[config.mk]
export PLATFORM = ihp-sg13g2
export DESIGN_NAME = uart_rx
export DESIGN_NICKNAME = d
export VERILOG_FILES = /design/src/rtl/uart_pkg.sv /design/src/rtl/uart_rx_sampler.sv /design/src/rtl/uart_rx.sv
export SDC_FILE = /design/constraint.sdc
export NUM_CORES = 1
export LEC_CHECK = 0
export BUFFER_PORTS_ARGS = -buffer_cell sg13g2_buf_4
export CELL_PAD_IN_SITES_DETAIL_PLACEMENT = 0
export CELL_PAD_IN_SITES_GLOBAL_PLACEMENT = 1
export CORE_UTILIZATION = 47
export DETAILED_ROUTE_END_ITERATION = 6
export PLACE_DENSITY_LB_ADDON = 0.25
export SLEW_MARGIN = 20
export SYNTH_ARGS = -nofsm -noshare
export SYNTH_HDL_FRONTEND = slang
export SYNTH_SLANG_ARGS = --single-unit
[constraint.sdc]
create_clock -name i_clk -period 1.29 [get_ports i_clk]
set_input_delay 0.1935 -clock i_clk [delete_from_list [all_inputs] [get_ports i_clk]]
set_output_delay 0.1935 -clock i_clk [all_outputs]
set_load 0.05 [all_outputs]
[src/rtl/uart_pkg.sv]
`default_nettype none
// +--------------------------------------------------------------+
// | uart_pkg : state encoding, parity constants and frame width  |
// | Rev 1.0                                                      |
// +--------------------------------------------------------------+
package uart_pkg;

  localparam int unsigned DATA_W = 8;

  localparam logic PARITY_EVEN = 1'b0;
  localparam logic PARITY_ODD  = 1'b1;

  typedef enum logic [2:0] {
    ST_IDLE   = 3'd0,
    ST_START  = 3'd1,
    ST_DATA   = 3'd2,
    ST_PARITY = 3'd3,
    ST_STOP   = 3'd4
  } rx_state_e;

  function automatic logic calc_parity(input logic [DATA_W-1:0] data, input logic ptype);
    return (^data) ^ (ptype == PARITY_ODD);
  endfunction

endpackage
`default_nettype wire

[src/rtl/uart_rx_sampler.sv]
`default_nettype none
// +--------------------------------------------------------------+
// | uart_rx_sampler : per-bit clock counter, strobes, bit value  |
// | Option: UART_RX_MAJORITY_EN (2-of-3 vote)  Rev 1.0           |
// +--------------------------------------------------------------+
module uart_rx_sampler
  import uart_pkg::*;
#(
  parameter int unsigned CLKS_PER_BIT = 8
) (
  input  logic i_clk,
  input  logic i_rst,
  input  logic i_run,
  input  logic i_start,
  input  logic i_rx,
  output logic o_decision,
  output logic o_wrap,
  output logic o_bit
);

  localparam int unsigned CW = (CLKS_PER_BIT > 1) ? $clog2(CLKS_PER_BIT) : 1;
  localparam int unsigned H  = CLKS_PER_BIT / 2;
  localparam logic [CW-1:0] CNT_LAST = CW'(CLKS_PER_BIT - 1);
  localparam logic [CW-1:0] CNT_MID  = CW'(H);
  localparam logic [CW-1:0] CNT_DEC  = CW'(H + 1);
  localparam logic [CW-1:0] CNT_ONE  = CW'(1);

  logic [CW-1:0] cnt_q, cnt_d;

  always_comb begin
    cnt_d = cnt_q;
    if (i_start || !i_run) begin
      cnt_d = '0;
    end else if (cnt_q == CNT_LAST) begin
      cnt_d = '0;
    end else begin
      cnt_d = cnt_q + CNT_ONE;
    end
  end

  assign o_decision = i_run && (cnt_q == CNT_DEC);
  assign o_wrap     = i_run && (cnt_q == CNT_LAST);

`ifdef UART_RX_MAJORITY_EN
  localparam logic [CW-1:0] CNT_PRE = CW'(H - 1);

  logic vote0_q, vote0_d;
  logic vote1_q, vote1_d;

  always_comb begin
    vote0_d = vote0_q;
    vote1_d = vote1_q;
    if (i_run && (cnt_q == CNT_PRE)) vote0_d = i_rx;
    if (i_run && (cnt_q == CNT_MID)) vote1_d = i_rx;
  end

  always_ff @(posedge i_clk) begin
    if (i_rst) begin
      cnt_q   <= '0;
      vote0_q <= 1'b1;
      vote1_q <= 1'b1;
    end else begin
      cnt_q   <= cnt_d;
      vote0_q <= vote0_d;
      vote1_q <= vote1_d;
    end
  end

  // Third vote is the live sample taken at the decision count itself.
  assign o_bit = (vote0_q & vote1_q) | (vote0_q & i_rx) | (vote1_q & i_rx);
`else
  logic samp_q, samp_d;

  always_comb begin
    samp_d = samp_q;
    if (i_run && (cnt_q == CNT_MID)) samp_d = i_rx;
  end

  always_ff @(posedge i_clk) begin
    if (i_rst) begin
      cnt_q  <= '0;
      samp_q <= 1'b1;
    end else begin
      cnt_q  <= cnt_d;
      samp_q <= samp_d;
    end
  end

  assign o_bit = samp_q;
`endif

endmodule
`default_nettype wire

[src/rtl/uart_rx.sv]
`default_nettype none
// +--------------------------------------------------------------+
// | uart_rx : 8-bit UART receiver, optional parity, status flags |
// | Option: UART_RX_MAJORITY_EN (sampler vote)  Rev 1.0          |
// +--------------------------------------------------------------+
module uart_rx
  import uart_pkg::*;
#(
  parameter int unsigned CLKS_PER_BIT = 8
) (
  input  logic              i_clk,
  input  logic              i_rst,
  input  logic              i_serial_data,
  input  logic              i_parity_enable,
  input  logic              i_parity_type,
  output logic [DATA_W-1:0] o_p_data,
  output logic              o_data_valid,
  output logic              o_parity_error,
  output logic              o_stop_error,
  output logic              o_busy
);

  localparam logic [2:0] LAST_BIT = 3'(DATA_W - 1);

  logic sync1_q, rx_s_q, rx_d_q;
  logic start_edge;

  rx_state_e         state_q, state_d;
  logic [2:0]        bit_cnt_q, bit_cnt_d;
  logic [DATA_W-1:0] shift_q, shift_d;
  logic              par_en_q, par_en_d;
  logic              par_odd_q, par_odd_d;
  logic              par_flag_q, par_flag_d;
  logic [DATA_W-1:0] p_data_q, p_data_d;
  logic              parity_error_q, parity_error_d;
  logic              stop_error_q, stop_error_d;
  logic              data_valid_q, data_valid_d;

  logic run, start, decision, wrap, rx_bit;

  assign start_edge = rx_d_q & ~rx_s_q;
  assign run        = (state_q != ST_IDLE);
  assign start      = (state_q == ST_IDLE) && start_edge;

  uart_rx_sampler #(
    .CLKS_PER_BIT (CLKS_PER_BIT)
  ) u_sampler (
    .i_clk      (i_clk),
    .i_rst      (i_rst),
    .i_run      (run),
    .i_start    (start),
    .i_rx       (rx_s_q),
    .o_decision (decision),
    .o_wrap     (wrap),
    .o_bit      (rx_bit)
  );

  always_comb begin
    state_d        = state_q;
    bit_cnt_d      = bit_cnt_q;
    shift_d        = shift_q;
    par_en_d       = par_en_q;
    par_odd_d      = par_odd_q;
    par_flag_d     = par_flag_q;
    p_data_d       = p_data_q;
    parity_error_d = parity_error_q;
    stop_error_d   = stop_error_q;
    data_valid_d   = 1'b0;

    case (state_q)
      ST_IDLE: begin
        if (start_edge) begin
          bit_cnt_d  = '0;
          par_en_d   = i_parity_enable;
          par_odd_d  = i_parity_type;
          par_flag_d = 1'b0;
          state_d    = ST_START;
        end
      end
      ST_START: begin
        if (decision && rx_bit) begin
          state_d = ST_IDLE;
        end else if (wrap) begin
          state_d = ST_DATA;
        end
      end
      ST_DATA: begin
        if (decision) shift_d = {rx_bit, shift_q[DATA_W-1:1]};
        if (wrap) begin
          bit_cnt_d = bit_cnt_q + 3'd1;
          if (bit_cnt_q == LAST_BIT) state_d = par_en_q ? ST_PARITY : ST_STOP;
        end
      end
      ST_PARITY: begin
        if (decision && (rx_bit != calc_parity(shift_q, par_odd_q))) par_flag_d = 1'b1;
        if (wrap) state_d = ST_STOP;
      end
      ST_STOP: begin
        // Leave at the decision point so a start edge in the second half of
        // the stop bit is still caught.
        if (decision) begin
          p_data_d       = shift_q;
          parity_error_d = par_flag_q;
          stop_error_d   = ~rx_bit;
          data_valid_d   = 1'b1;
          state_d        = ST_IDLE;
        end
      end
      default: state_d = ST_IDLE;
    endcase
  end

  always_ff @(posedge i_clk) begin
    if (i_rst) begin
      sync1_q        <= 1'b1;
      rx_s_q         <= 1'b1;
      rx_d_q         <= 1'b1;
      state_q        <= ST_IDLE;
      bit_cnt_q      <= '0;
      shift_q        <= '0;
      par_en_q       <= 1'b0;
      par_odd_q      <= 1'b0;
      par_flag_q     <= 1'b0;
      p_data_q       <= '0;
      parity_error_q <= 1'b0;
      stop_error_q   <= 1'b0;
      data_valid_q   <= 1'b0;
    end else begin
      sync1_q        <= i_serial_data;
      rx_s_q         <= sync1_q;
      rx_d_q         <= rx_s_q;
      state_q        <= state_d;
      bit_cnt_q      <= bit_cnt_d;
      shift_q        <= shift_d;
      par_en_q       <= par_en_d;
      par_odd_q      <= par_odd_d;
      par_flag_q     <= par_flag_d;
      p_data_q       <= p_data_d;
      parity_error_q <= parity_error_d;
      stop_error_q   <= stop_error_d;
      data_valid_q   <= data_valid_d;
    end
  end

  assign o_p_data       = p_data_q;
  assign o_data_valid   = data_valid_q;
  assign o_parity_error = parity_error_q;
  assign o_stop_error   = stop_error_q;
  assign o_busy         = run;

endmodule
`default_nettype wire

## Word-level counts from Yosys, hierarchy flattened

Index checks and enable logic that the tools add are counted.

| operators by class | value |
|---|---|
| add/subtract/negate cells | 2 |
| eq/ne operators | 16 |
| mux-type cells | 16 |
| bitwise logic cells | 5 |
| reduce and logical (&&, ||, !) cells | 21 |

Operators with widths:

| kind | count |
|---|---|
| 2-to-1 mux 3 bit | 10 |
| == test 3 bit (second input constant) | 5 |
| one-hot mux 3 bit (5 select lines) | 1 |
| inequality test 2 bit (second input constant) | 4 |
| parity 8 bit | 1 |
| adder 3 x 1 -> 3 bit (second input constant) | 2 |
| == test 3 x 2 -> 1 bit (second input constant) | 2 |
| logical AND 1 bit | 6 |
| one-hot mux 3 bit (2 select lines) | 1 |
| AND reduction 2 bit | 3 |
| AND reduction 3 bit | 2 |
| AND reduction 6 bit | 1 |
| inequality test 2 x 1 -> 1 bit (second input constant) | 2 |
| nonzero test 2 bit | 2 |
| == test 3 x 1 -> 1 bit (second input constant) | 1 |
| zero test 3 bit | 1 |
| 2-to-1 mux 1 bit | 3 |
| inequality test 3 x 2 -> 1 bit (second input constant) | 1 |
| NOT 1 bit | 3 |
| nonzero test 3 bit | 1 |
| OR reduction 3 bit | 1 |
| one-hot mux 1 bit (2 select lines) | 1 |
| OR reduction 2 bit | 1 |
| AND 1 bit | 1 |
| other kinds (4) | 4 |

| word-level totals | value |
|---|---|
| register bits | 35 |
| input bits | 5 |
| word-level logic and storage cells | 75 |

## Longest topological paths before layout

Gate-level depths: netlist of the first run.

| depth | value |
|---|---|
| depth after elaboration | 6 |
| gate-level depth with buffers | 6 |
| depth with buffers taken out | 5 |

## Cells and area by module

From an unflattened synthesis of the first run, not the netlist that was laid out.

| second synthesis, totals | value |
|---|---|
| cells, all modules | 170 |
| area, all modules | 3186.0 um2 |

Modules (own cells, without submodules):

| module | instances | cells each | area each (um2) | sequential area each (um2) |
|---|---|---|---|---|
| uart_rx | 1 | 149 | 2812.3 | 1518.7 |
| uart_rx_sampler | 1 | 21 | 373.8 | 196.0 |

## Least setup slack after synthesis of the first run

OpenSTA, ideal clock, no wires.

| path | value |
|---|---|
| path type | reg-to-reg |
| start point | register u_sampler.cnt_q[1] |
| end point | register state_q[0] |
| data arrival time | 0.894 ns |
| setup slack | 0.280 ns |
| cell stages (with the launch flop) | 6 |
| path buffers | 0 |
| cells stage by stage | dfrbpq_1 > nand3b_1 > and3_1 > a221oi_1 > nor2b_1 > and2_1 |

| between the ends | value |
|---|---|
| cells in the longest elaborated chain, start to end | 5 |
| elaborated cells on any way between the ends | 12 |
| classes of those cells | 6 x eq/ne; 2 x mux; 4 x reduce/logical |

Ends and longest elaborated chain:

| item | line | source |
|---|---|---|
| from (decl) | uart_rx_sampler.sv:28 | `logic [CW-1:0] cnt_q, cnt_d;` |
| from (signal assigned) | uart_rx_sampler.sv:84 | `cnt_q <= cnt_d;` |
| == test 3 bit | uart_rx_sampler.sv:41 | `assign o_decision = i_run && (cnt_q == CNT_DEC);` |
| logical AND 1 bit | uart_rx_sampler.sv:41 |  |
| logical AND 1 bit | uart_rx.sv:81 | `if (decision && rx_bit) begin` |
| inequality test 3 x 2 -> 1 bit (no source line) or 2-to-1 mux 3 bit (tied branches) | - |  |
| AND reduction 6 bit (no source line) or one-hot mux 3 bit (5 select lines) (tied branches) | - |  |
| to (signal assigned) | uart_rx.sv:132 | `state_q <= state_d;` |
| to (decl) | uart_rx.sv:28 | `rx_state_e state_q, state_d;` |

Parallel ways exist; a longest one is shown, timed or not.
A chain may end at the register's enable or synchronous reset.

## Worst setup path in the final report of the first run

| path | value |
|---|---|
| start point | register u_sampler.cnt_q[1] |
| end point | register p_data_q[5] (netlist: o_p_data[5]) |

| between the ends | value |
|---|---|
| cells in the longest elaborated chain, start to end | 3 |

Ends and longest elaborated chain:

| item | line | source |
|---|---|---|
| == test 3 bit | uart_rx_sampler.sv:41 |  |
| logical AND 1 bit | uart_rx_sampler.sv:41 |  |
| AND reduction 2 bit (no source line) | - |  |
| to (signal assigned) | uart_rx.sv:138 | `p_data_q <= p_data_d;` |
| to (decl) | uart_rx.sv:34 | `logic [DATA_W-1:0] p_data_q, p_data_d;` |

No other way between the ends.

==> results of run 1 <==
==> worst reg2reg max path, stage by stage (launching register included) <==
cell and delay (ns):
dfrbpq_1 0.23, nand3b_1 0.23, inv_1 0.09, and3_1 0.16
buf_1 0.17, nand2_1 0.09, a21oi_1 0.07
==> cells in the mapped netlist (all sizes together) <==
master,n
dfrbpq,35
nand2,33
a21oi,26
nand2b,12
xnor2,11
buf,10
nor2,8
inv,7
nor2b,7
nor3,7
o21ai,5
or2,4
and2,3
nand3,3
nand3b,3
nand4,3
nor4,3
and3,2
a21o,1
a221oi,1
mux2,1
tiehi,1
xor2,1
==> kinds of logic after synthesis <==
family	Yosys count	share of synthesized area, %
compound gates	33	9.742
flops	35	54.15
buf+inv	17	4.699
mux	1	0.5731
xor+xnor	12	5.501
simple gates	88	25.10
other cells	1	0.2292
==> how the worst min path moves through the flow <==
stage,slack (ns),startpoint,cells after the start,to
after CTS,0.13,i_parity_enable,3,par_en_q$_SDFFE_PP0P_
after floorplan,0.26,par_flag_q$_SDFFE_PP0P_,2,par_flag_q$_SDFFE_PP0P_
after detailed placement,0.28,sync1_q$_SDFF_PP1_,1,rx_s_q$_SDFF_PP1_
after global routing,0.12,i_rst,2,o_data_valid$_SDFF_PP0_
final,0.14,i_rst,2,o_data_valid$_SDFF_PP0_
after global placement,0.28,sync1_q$_SDFF_PP1_,1,rx_s_q$_SDFF_PP1_
==> report_power, final <==
| group | internal (mW) | switching [mW] |
|---|---|---|
| clock | 0.267 | 0.249 |
| sequential | 1.47 | 0.0103 |
| combinational | 0.0340 | 0.0579 |
| total | 1.77 | 0.317 |
==> sequential cells by signal, summed over array words and instances, names as in the netlist, 3 cells and up <==
signal	flops
state_q	3
shift_q	8
u_sampler.cnt_q	3
o_p_data	8
bit_cnt_q	3
==> stage by stage <==
step	cell area, sq um	hold slack, ns	util, %
floorplan	3413	0.2625	-
global placement	3631	0.2774	56.05
detailed placement	3631	0.2793	56.05
CTS	3788	0.1258	58.49
global route	3788	0.1233	58.49
finish	3788	0.1398	58.49
==> routing by layer <==
layer	global-route usage, %	share of wire [%]	vias to the layer above
Metal1	-	-	742
Metal2	13.97	53	559
Metal3	8.057	44	16
Metal4	0	2.4	0
Metal5	0	0	-
==> cell type report <==
class | count | share of cell area (%)
Sequential cell | 35 | 45.26
Multi-Input combinational cell | 134 | 34.20
Timing Repair Buffer | 29 | 8.669
Tie cell | 35 | 6.705
Clock buffer | 9 | 3.448
Inverter | 7 | 1.006
Clock inverter | 5 | 0.7184
==> flow_summary_export.csv, run 1 <==
group,metric,value,unit
status,outcome,"finished clean",
finish,layout_common_cells,"35 x dfrbpq_1, 35 x tiehi, 33 x nand2_1",
timing,slew_viol_final,0,
yosys,synthTopCellsByArea,"dfrbpq_1 54%, nand2_1 7.6%, a21oi_1 7.4%",
finish,seqCellArea,1715,sq um
critical_path,critPathArrivalTime,1.27,ns
yosys,yosys_warnings,1,
clocking,post_cts_resized,0,
yosys,syn_inst,187,
floorplanning,nWellTaps,0,
pwr,p_leak,181.4,nW
critical_path,worstSetupStartpointType,"register",
global_route,grt_max_degree,9,
clocking,clockBufferDepth,2,
detailed_routing,wirelength,4.814,mm
pwr,ir_worst_vdd,0.005043,V
floorplanning,fp-row-count,21,
clocking,cts-root-buf,"buf_4",
critical_path,slowest_stage,"dfrbpq_1",
critical_path,crit_type,"register to register",
min_path,hold_path_class,"input port to register",
timing,hold_viol,0,
finish,syn_to_final_growth,19.66,%
clocking,path_clk_slew,0.04,ns
critical_path,endpoint_kind,"register",
timing,max_freq,853.1,MHz
global_route,grt_pass1_vias,1340,
placement,dp.cells,240,
critical_path,crit_required,1.38,ns
detailed_routing,wl_per_cell,18.95,microns
clocking,cts_tree,"done",
timing,tns,0,ns
detailed_routing,metal2Wirelength,2.574,mm
pwr,power_density,550.4,nW/um^2
finish,drive_gt1_share,12.20,%
critical_path,path_depth,6,
clocking,cts.sinks,35,
critical_path,timing.rr.end,"o_p_data[5]$_SDFFE_PP0P_",
critical_path,worstPathMaxFanout,8,
timing,relSlewSlack,90.38,%
placement,place.gp.congestion,0.4596,
detailed_routing,drc,0,
detailed_routing,route.metal4.wl,117,microns
pwr,power.total,2.085,mW
critical_path,endpoint,"o_p_data[5]$_SDFFE_PP0P_",
yosys,syn_area,3166,sq um
yosys,avgSynthCellArea,16.93,sq um
placement,place_ws,0.1264,ns
finish,antenna_cells,0,
yosys,ys_types,29,
critical_path,cp-startpoint,"u_sampler.cnt_q[1]$_SDFF_PP0_",
floorplanning,die_y,117.1,microns
detailed_routing,dr_total_vias,1317,
timing,fin_crit_sh,90.87,%
detailed_routing,firstDrtPassIters,4,
critical_path,path_buf_inv,2,
clocking,clock_latency,0.22,ns
global_route,track_usage,5.315,%
placement,port-buffer-count,16,
floorplanning,die_w,117.1,microns
yosys,yosysSeqAreaShare,54.15,%
floorplanning,coreArea,6477,sq um
timing,rsz0062_at_grt,"false",
floorplanning,start_util,48.88,%
detailed_routing,vias_per_cell,5.185,
detailed_routing,drtIter0Drc,53,
critical_path,ff2ff_path_depth,6,
finish,fillers,365,
floorplanning,ioPinCount,17,
critical_path,rrSetupSlack,0.12,ns
yosys,yosys.area.top_type_share,54.15,%
yosys,ys_ff_latch,35,
critical_path,cp_cell_sequence,"nand3b_1 -> inv_1 -> and3_1 -> buf_1 -> nand2_1 -> a21oi_1",
detailed_routing,dr_wl_metal3,2.122,mm
yosys,yosys.area.top_type,"dfrbpq_1",
global_route,grt_pass1_wl,7.984,mm
placement,hpwl,3.706,mm
finish,final-instance-count-excl-fill,254,
critical_path,reg2reg_from,"u_sampler.cnt_q[1]$_SDFF_PP0_",
global_route,antenna_found_initial,0,
clocking,cts_buffers,9,
detailed_routing,ant_nets,0,
finish,multi_input_area,1295,sq um
finish,final_nets,256,
floorplanning,dieArea,13710,sq um
timing,period_minus_slack,1.172,ns
job,drv_cap,0,
timing,drv_fanout,0,
critical_path,max_stage_delay,0.23,ns
timing,finClkSkew,0.004258,ns
global_route,grt-ovfl-total,0,
critical_path,path_delay_family,"simple AND/OR/NAND/NOR gates",
timing,fin_ws,0.1178,ns
timing,setup_violations,0,
clocking,postCtsSetupRepairBufs,0,
clocking,cts_hold_buf,0,
timing,tightest_slew,0.2411,ns
clocking,htreeDepth,3,
Power figures use the tool's default switching activity.
==> inputs of run 2 (changes only) <==
CORE_UTILIZATION = 51   (was 47)
clock period = 1.4 ns   (was 1.29 ns; I/O delays follow)
==> run 2 against run 1 <==
- combinational power shrank 7.2%
- hold slack gained 0.0084 ns
- first-iteration DRC count decreased by 32%
- sequential cell count stayed put
- sequential share of layout area unchanged
- sequential power fell by 8%
- critical path depth stayed put
==> flow_summary_export.csv, run 2 (synthesis results as in run 1) <==
group,metric,value,unit
clocking,cts_hold_buf,0,
detailed_routing,metal2Wirelength,2.710,mm
pwr,power_density,508.8,nW/um^2
timing,rsz0062_at_grt,"false",
timing,slew_viol_final,0,
clocking,cts.sinks,35,
critical_path,critPathArrivalTime,1.29,ns
timing,drv_fanout,0,
finish,syn_to_final_growth,19.66,%
global_route,grt_pass1_vias,1423,
timing,finClkSkew,0.003685,ns
global_route,grt_max_degree,9,
status,outcome,"finished clean",
clocking,cts_buffers,9,
critical_path,crit_type,"register to register",
global_route,grt_pass1_wl,8.229,mm
clocking,cts_tree,"done",
floorplanning,coreArea,5915,sq um
detailed_routing,dr_total_vias,1316,
detailed_routing,wirelength,4.884,mm
floorplanning,dieArea,12950,sq um
floorplanning,die_w,113.8,microns
detailed_routing,dr_wl_metal3,2.138,mm
clocking,postCtsSetupRepairBufs,0,
floorplanning,ioPinCount,17,
placement,port-buffer-count,16,
detailed_routing,drtIter0Drc,36,
job,drv_cap,0,
critical_path,worstPathMaxFanout,8,
placement,place.gp.congestion,0.4740,
detailed_routing,drc,0,
finish,layout_common_cells,"35 x dfrbpq_1, 35 x tiehi, 33 x nand2_1",
global_route,track_usage,5.830,%
finish,final_nets,256,
timing,tns,0,ns
placement,dpl-instance-area,3631,sq um
detailed_routing,firstDrtPassIters,4,
timing,hold_viol,0,
detailed_routing,wl_per_cell,19.23,microns
clocking,post_cts_resized,0,
global_route,antenna_found_initial,0,
clocking,path_clk_slew,0.04,ns
pwr,ir_worst_vdd,0.002833,V
critical_path,crit_required,1.48,ns
floorplanning,nWellTaps,0,
clocking,clockBufferDepth,2,
timing,fin_crit_sh,86.23,%
finish,drive_gt1_share,12.20,%
min_path,hold_path_class,"input port to register",
finish,final_area,3788,sq um
timing,relSlewSlack,88.73,%
floorplanning,start_util,53.53,%
timing,max_freq,828.3,MHz
detailed_routing,route.metal4.wl,35,microns
placement,place_ws,0.2038,ns
floorplanning,fp-row-count,20,
placement,hpwl,3.829,mm
clocking,htreeDepth,3,
critical_path,endpoint_kind,"register",
timing,setup_violations,0,
finish,antenna_cells,0,
clocking,cts-root-buf,"buf_4",
detailed_routing,vias_per_cell,5.181,
timing,fin_ws,0.1928,ns
critical_path,worstSetupStartpointType,"register",
timing,tightest_slew,0.2826,ns
pwr,p_leak,146.6,nW
global_route,grt-ovfl-total,0,
detailed_routing,ant_nets,0,
timing,period_minus_slack,1.207,ns
floorplanning,die_y,113.8,microns
clocking,clock_latency,0.22,ns
==> run 2: cell counts in the layout (fill, tap and decap cells not counted) <==
No cell type changed its count.
==> run 2: cell type report <==
type	count	area, sq um
multi-input combinational	134	1295
fill	319	2126
clock inverter	5	27.22
inverter	7	38.10
tie	35	254.0
timing repair buffer	29	328.4
clock buffer	9	130.6
sequential	35	1715
==> run 2: worst max-delay path, cell delays in order (launching register included) <==
cell      delay, ns
dfrbpq_1       0.24
nand3b_1       0.25
inv_1          0.09
and3_1         0.15
buf_1          0.17
nand2_1        0.09
a21oi_1        0.09
==> run 2: final timing paths <==
kind,startpoint,end,slack [ns],cells past startpoint
setup / recovery,u_sampler.cnt_q[1]$_SDFF_PP0_,o_p_data[4]$_SDFFE_PP0P_,0.19,6
hold / removal,i_rst,u_sampler.cnt_q[1]$_SDFF_PP0_,0.15,2
setup reg to reg,u_sampler.cnt_q[1]$_SDFF_PP0_,o_p_data[4]$_SDFFE_PP0P_,0.19,6
hold reg to reg,par_flag_q$_SDFFE_PP0P_,par_flag_q$_SDFFE_PP0P_,0.29,2
==> run 2: metal layers <==
| metal | global-route usage (%) | part of all wire, % | vias to the layer above |
|---|---|---|---|
| Metal1 | - | - | 741 |
| Metal2 | 15.04 | 55 | 565 |
| Metal3 | 8.992 | 44 | 10 |
| Metal4 | 0 | 0.72 | 0 |
| Metal5 | 0 | 0 | - |
==> run 2: through the flow <==
| step | hold WS, ns | power [mW] | instances | utilization (%) |
|---|---|---|---|---|
| floorplan | 0.2625 | 1.438 | 221 | - |
| global placement | 0.2782 | 1.458 | 240 | 61.38 |
| detailed placement | 0.2843 | 1.460 | 240 | 61.38 |
| CTS | 0.1433 | 1.939 | 254 | 64.05 |
| global route | 0.1360 | 1.999 | 254 | 64.05 |
| finish | 0.1482 | 1.927 | 254 | 64.05 |
==> run 2: power breakdown <==
group | total (mW) | internal, mW | switching, mW
clock | 0.481 | 0.246 | 0.235
combinational | 0.0853 | 0.0309 | 0.0545
sequential | 1.36 | 1.35 | 0.00974
==> inputs of run 3 (changes only) <==
CORE_MARGIN = 35   (was default)
==> run 3 against run 2 <==
- core utilization fell by 0.36 points
- count of clock-buffer cells in the layout did not move
- clock power rose by 0.8%
- non-clock buffer count did not move
- final area barely moved
- combinational power rose by 2%
- register-to-register slack barely moved
- sequential cell count did not move
- sequential power barely moved
- worst setup slack got worse by 0.046 ns
- sequential share of layout area barely moved
- via count rose by 0.76%
- critical path type is now register to output port
- critical endpoint is now o_busy
==> flow_summary_export.csv, run 3 (synthesis results as in run 1) <==
group,metric,value,unit
detailed_routing,wirelength,5.108,mm
finish,final_nets,256,
clocking,clock_latency,0.23,ns
clocking,clockBufferDepth,2,
floorplanning,nWellTaps,0,
timing,period_minus_slack,1.253,ns
floorplanning,dieArea,22140,sq um
floorplanning,start_util,53.20,%
floorplanning,fp-row-count,20,
global_route,antenna_found_initial,0,
timing,slew_viol_final,0,
critical_path,ff2ff_path_depth,5,
finish,seqCellArea,1715,sq um
min_path,min_path_cells,2,
clocking,post_cts_resized,0,
global_route,track_usage,3.325,%
global_route,grt_pass1_wl,8.215,mm
timing,hold_viol,0,
global_route,grt_pass1_vias,1367,
pwr,ir_worst_vdd,0.004476,V
critical_path,crit_required,1.19,ns
floorplanning,die_y,148.8,microns
placement,dpl-instance-area,3632,sq um
detailed_routing,firstDrtPassIters,2,
global_route,grt-ovfl-total,0,
critical_path,worstSetupStartpointType,"register",
detailed_routing,vias_per_cell,5.220,
floorplanning,ioPinCount,17,
detailed_routing,wl_per_cell,20.11,microns
timing,setup_violations,0,
placement,place.gp.congestion,0.4792,
detailed_routing,drc,0,
critical_path,reg2reg_from,"u_sampler.cnt_q[1]$_SDFF_PP0_",
critical_path,critPathArrivalTime,1.04,ns
finish,fillers,320,
placement,port-buffer-count,16,
clocking,htreeDepth,3,
critical_path,endpoint_kind,"output port",
global_route,grt_max_degree,9,
critical_path,worstPathMaxFanout,7,
detailed_routing,ant_nets,0,
timing,relSlewSlack,88.25,%
finish,syn_to_final_growth,19.71,%
timing,tightest_slew,0.2946,ns
detailed_routing,dr_total_vias,1326,
timing,fin_crit_sh,89.52,%
clocking,cts_hold_buf,0,
timing,rsz0062_at_grt,"false",
floorplanning,die_w,148.8,microns
finish,multi_input_area,1295,sq um
critical_path,cp-startpoint,"state_q[0]$_SDFFE_PP0P_",
job,drv_cap,0,
clocking,cts_buffers,9,
detailed_routing,drtIter0Drc,88,
timing,fin_hold_ws,0.1452,ns
finish,antenna_cells,0,
finish,final_util,63.69,%
critical_path,crit_type,"register to output port",
timing,finClkSkew,0.005379,ns
timing,tns,0,ns
floorplanning,coreArea,5951,sq um
clocking,cts_tree,"done",
pwr,power_density,509.5,nW/um^2
clocking,postCtsSetupRepairBufs,0,
timing,drv_fanout,0,
critical_path,rrSetupSlack,0.20,ns
placement,hpwl,3.958,mm
status,outcome,"finished clean",
finish,layout_common_cells,"35 x dfrbpq_1, 35 x tiehi, 33 x nand2_1",
min_path,hold_path_class,"input port to register",
clocking,cts-root-buf,"buf_4",
min_path,hp-start,"i_rst",
timing,max_freq,797.9,MHz
finish,final_area,3790,sq um
clocking,cts.sinks,35,
clocking,path_clk_slew,0.04,ns
pwr,p_leak,148.6,nW
finish,drive_gt1_share,12.60,%
-- run 3: cell count changes in the layout (fill, tap and decap cells not counted) --
cell,before,now
buf_2,1,2
buf_1,12,11
-- run 3: final cells by class --
type                       count  share of cell area [%]
sequential                    35                   45.24
multi-input combinational    134                   34.18
timing repair buffer          29                   8.712
tie                           35                   6.702
clock buffer                   9                   3.447
inverter                       7                   1.005
clock inverter                 5                  0.7180
-- run 3: critical path, stage by stage, from the launching register on --
cell,delay (ns)
dfrbpq_1,0.24
buf_2,0.15
nor3_2,0.23
inv_1,0.07
buf_4,0.12
-- run 3: path summary, 6_finish.rpt --
check                            end
max                           o_busy
max reg2reg  state_q[2]$_SDFFE_PP0P_
min            par_en_q$_SDFFE_PP0P_
min reg2reg        rx_s_q$_SDFF_PP1_
-- run 3: layer usage --
metal   wire, microns  up-vias  track usage, %
Metal2           2701      582           7.856
Metal3           2381        2           5.667
Metal1              -      742               -
Metal5              0        -               0
Metal4             26        0               0
-- run 3: through the flow --
| step | std cells | power [mW] | setup WS (ns) |
|---|---|---|---|
| 4_1_cts | 254 | 1.946 | 0.1479 |
| 2_1_floorplan | 221 | 1.438 | 0.3899 |
| 3_3_place_gp | 240 | 1.459 | 0.2714 |
| 6_report | 254 | 1.931 | 0.1468 |
| 5_1_grt | 254 | 1.992 | 0.08507 |
| 3_5_place_dp | 240 | 1.460 | 0.2135 |
-- run 3: power by group --
group | switching [mW] | internal (mW) | total (mW)
combinational | 0.0555 | 0.0315 | 0.0870
clock | 0.239 | 0.246 | 0.485
sequential | 0.00805 | 1.35 | 1.36
total | 0.302 | 1.63 | 1.93
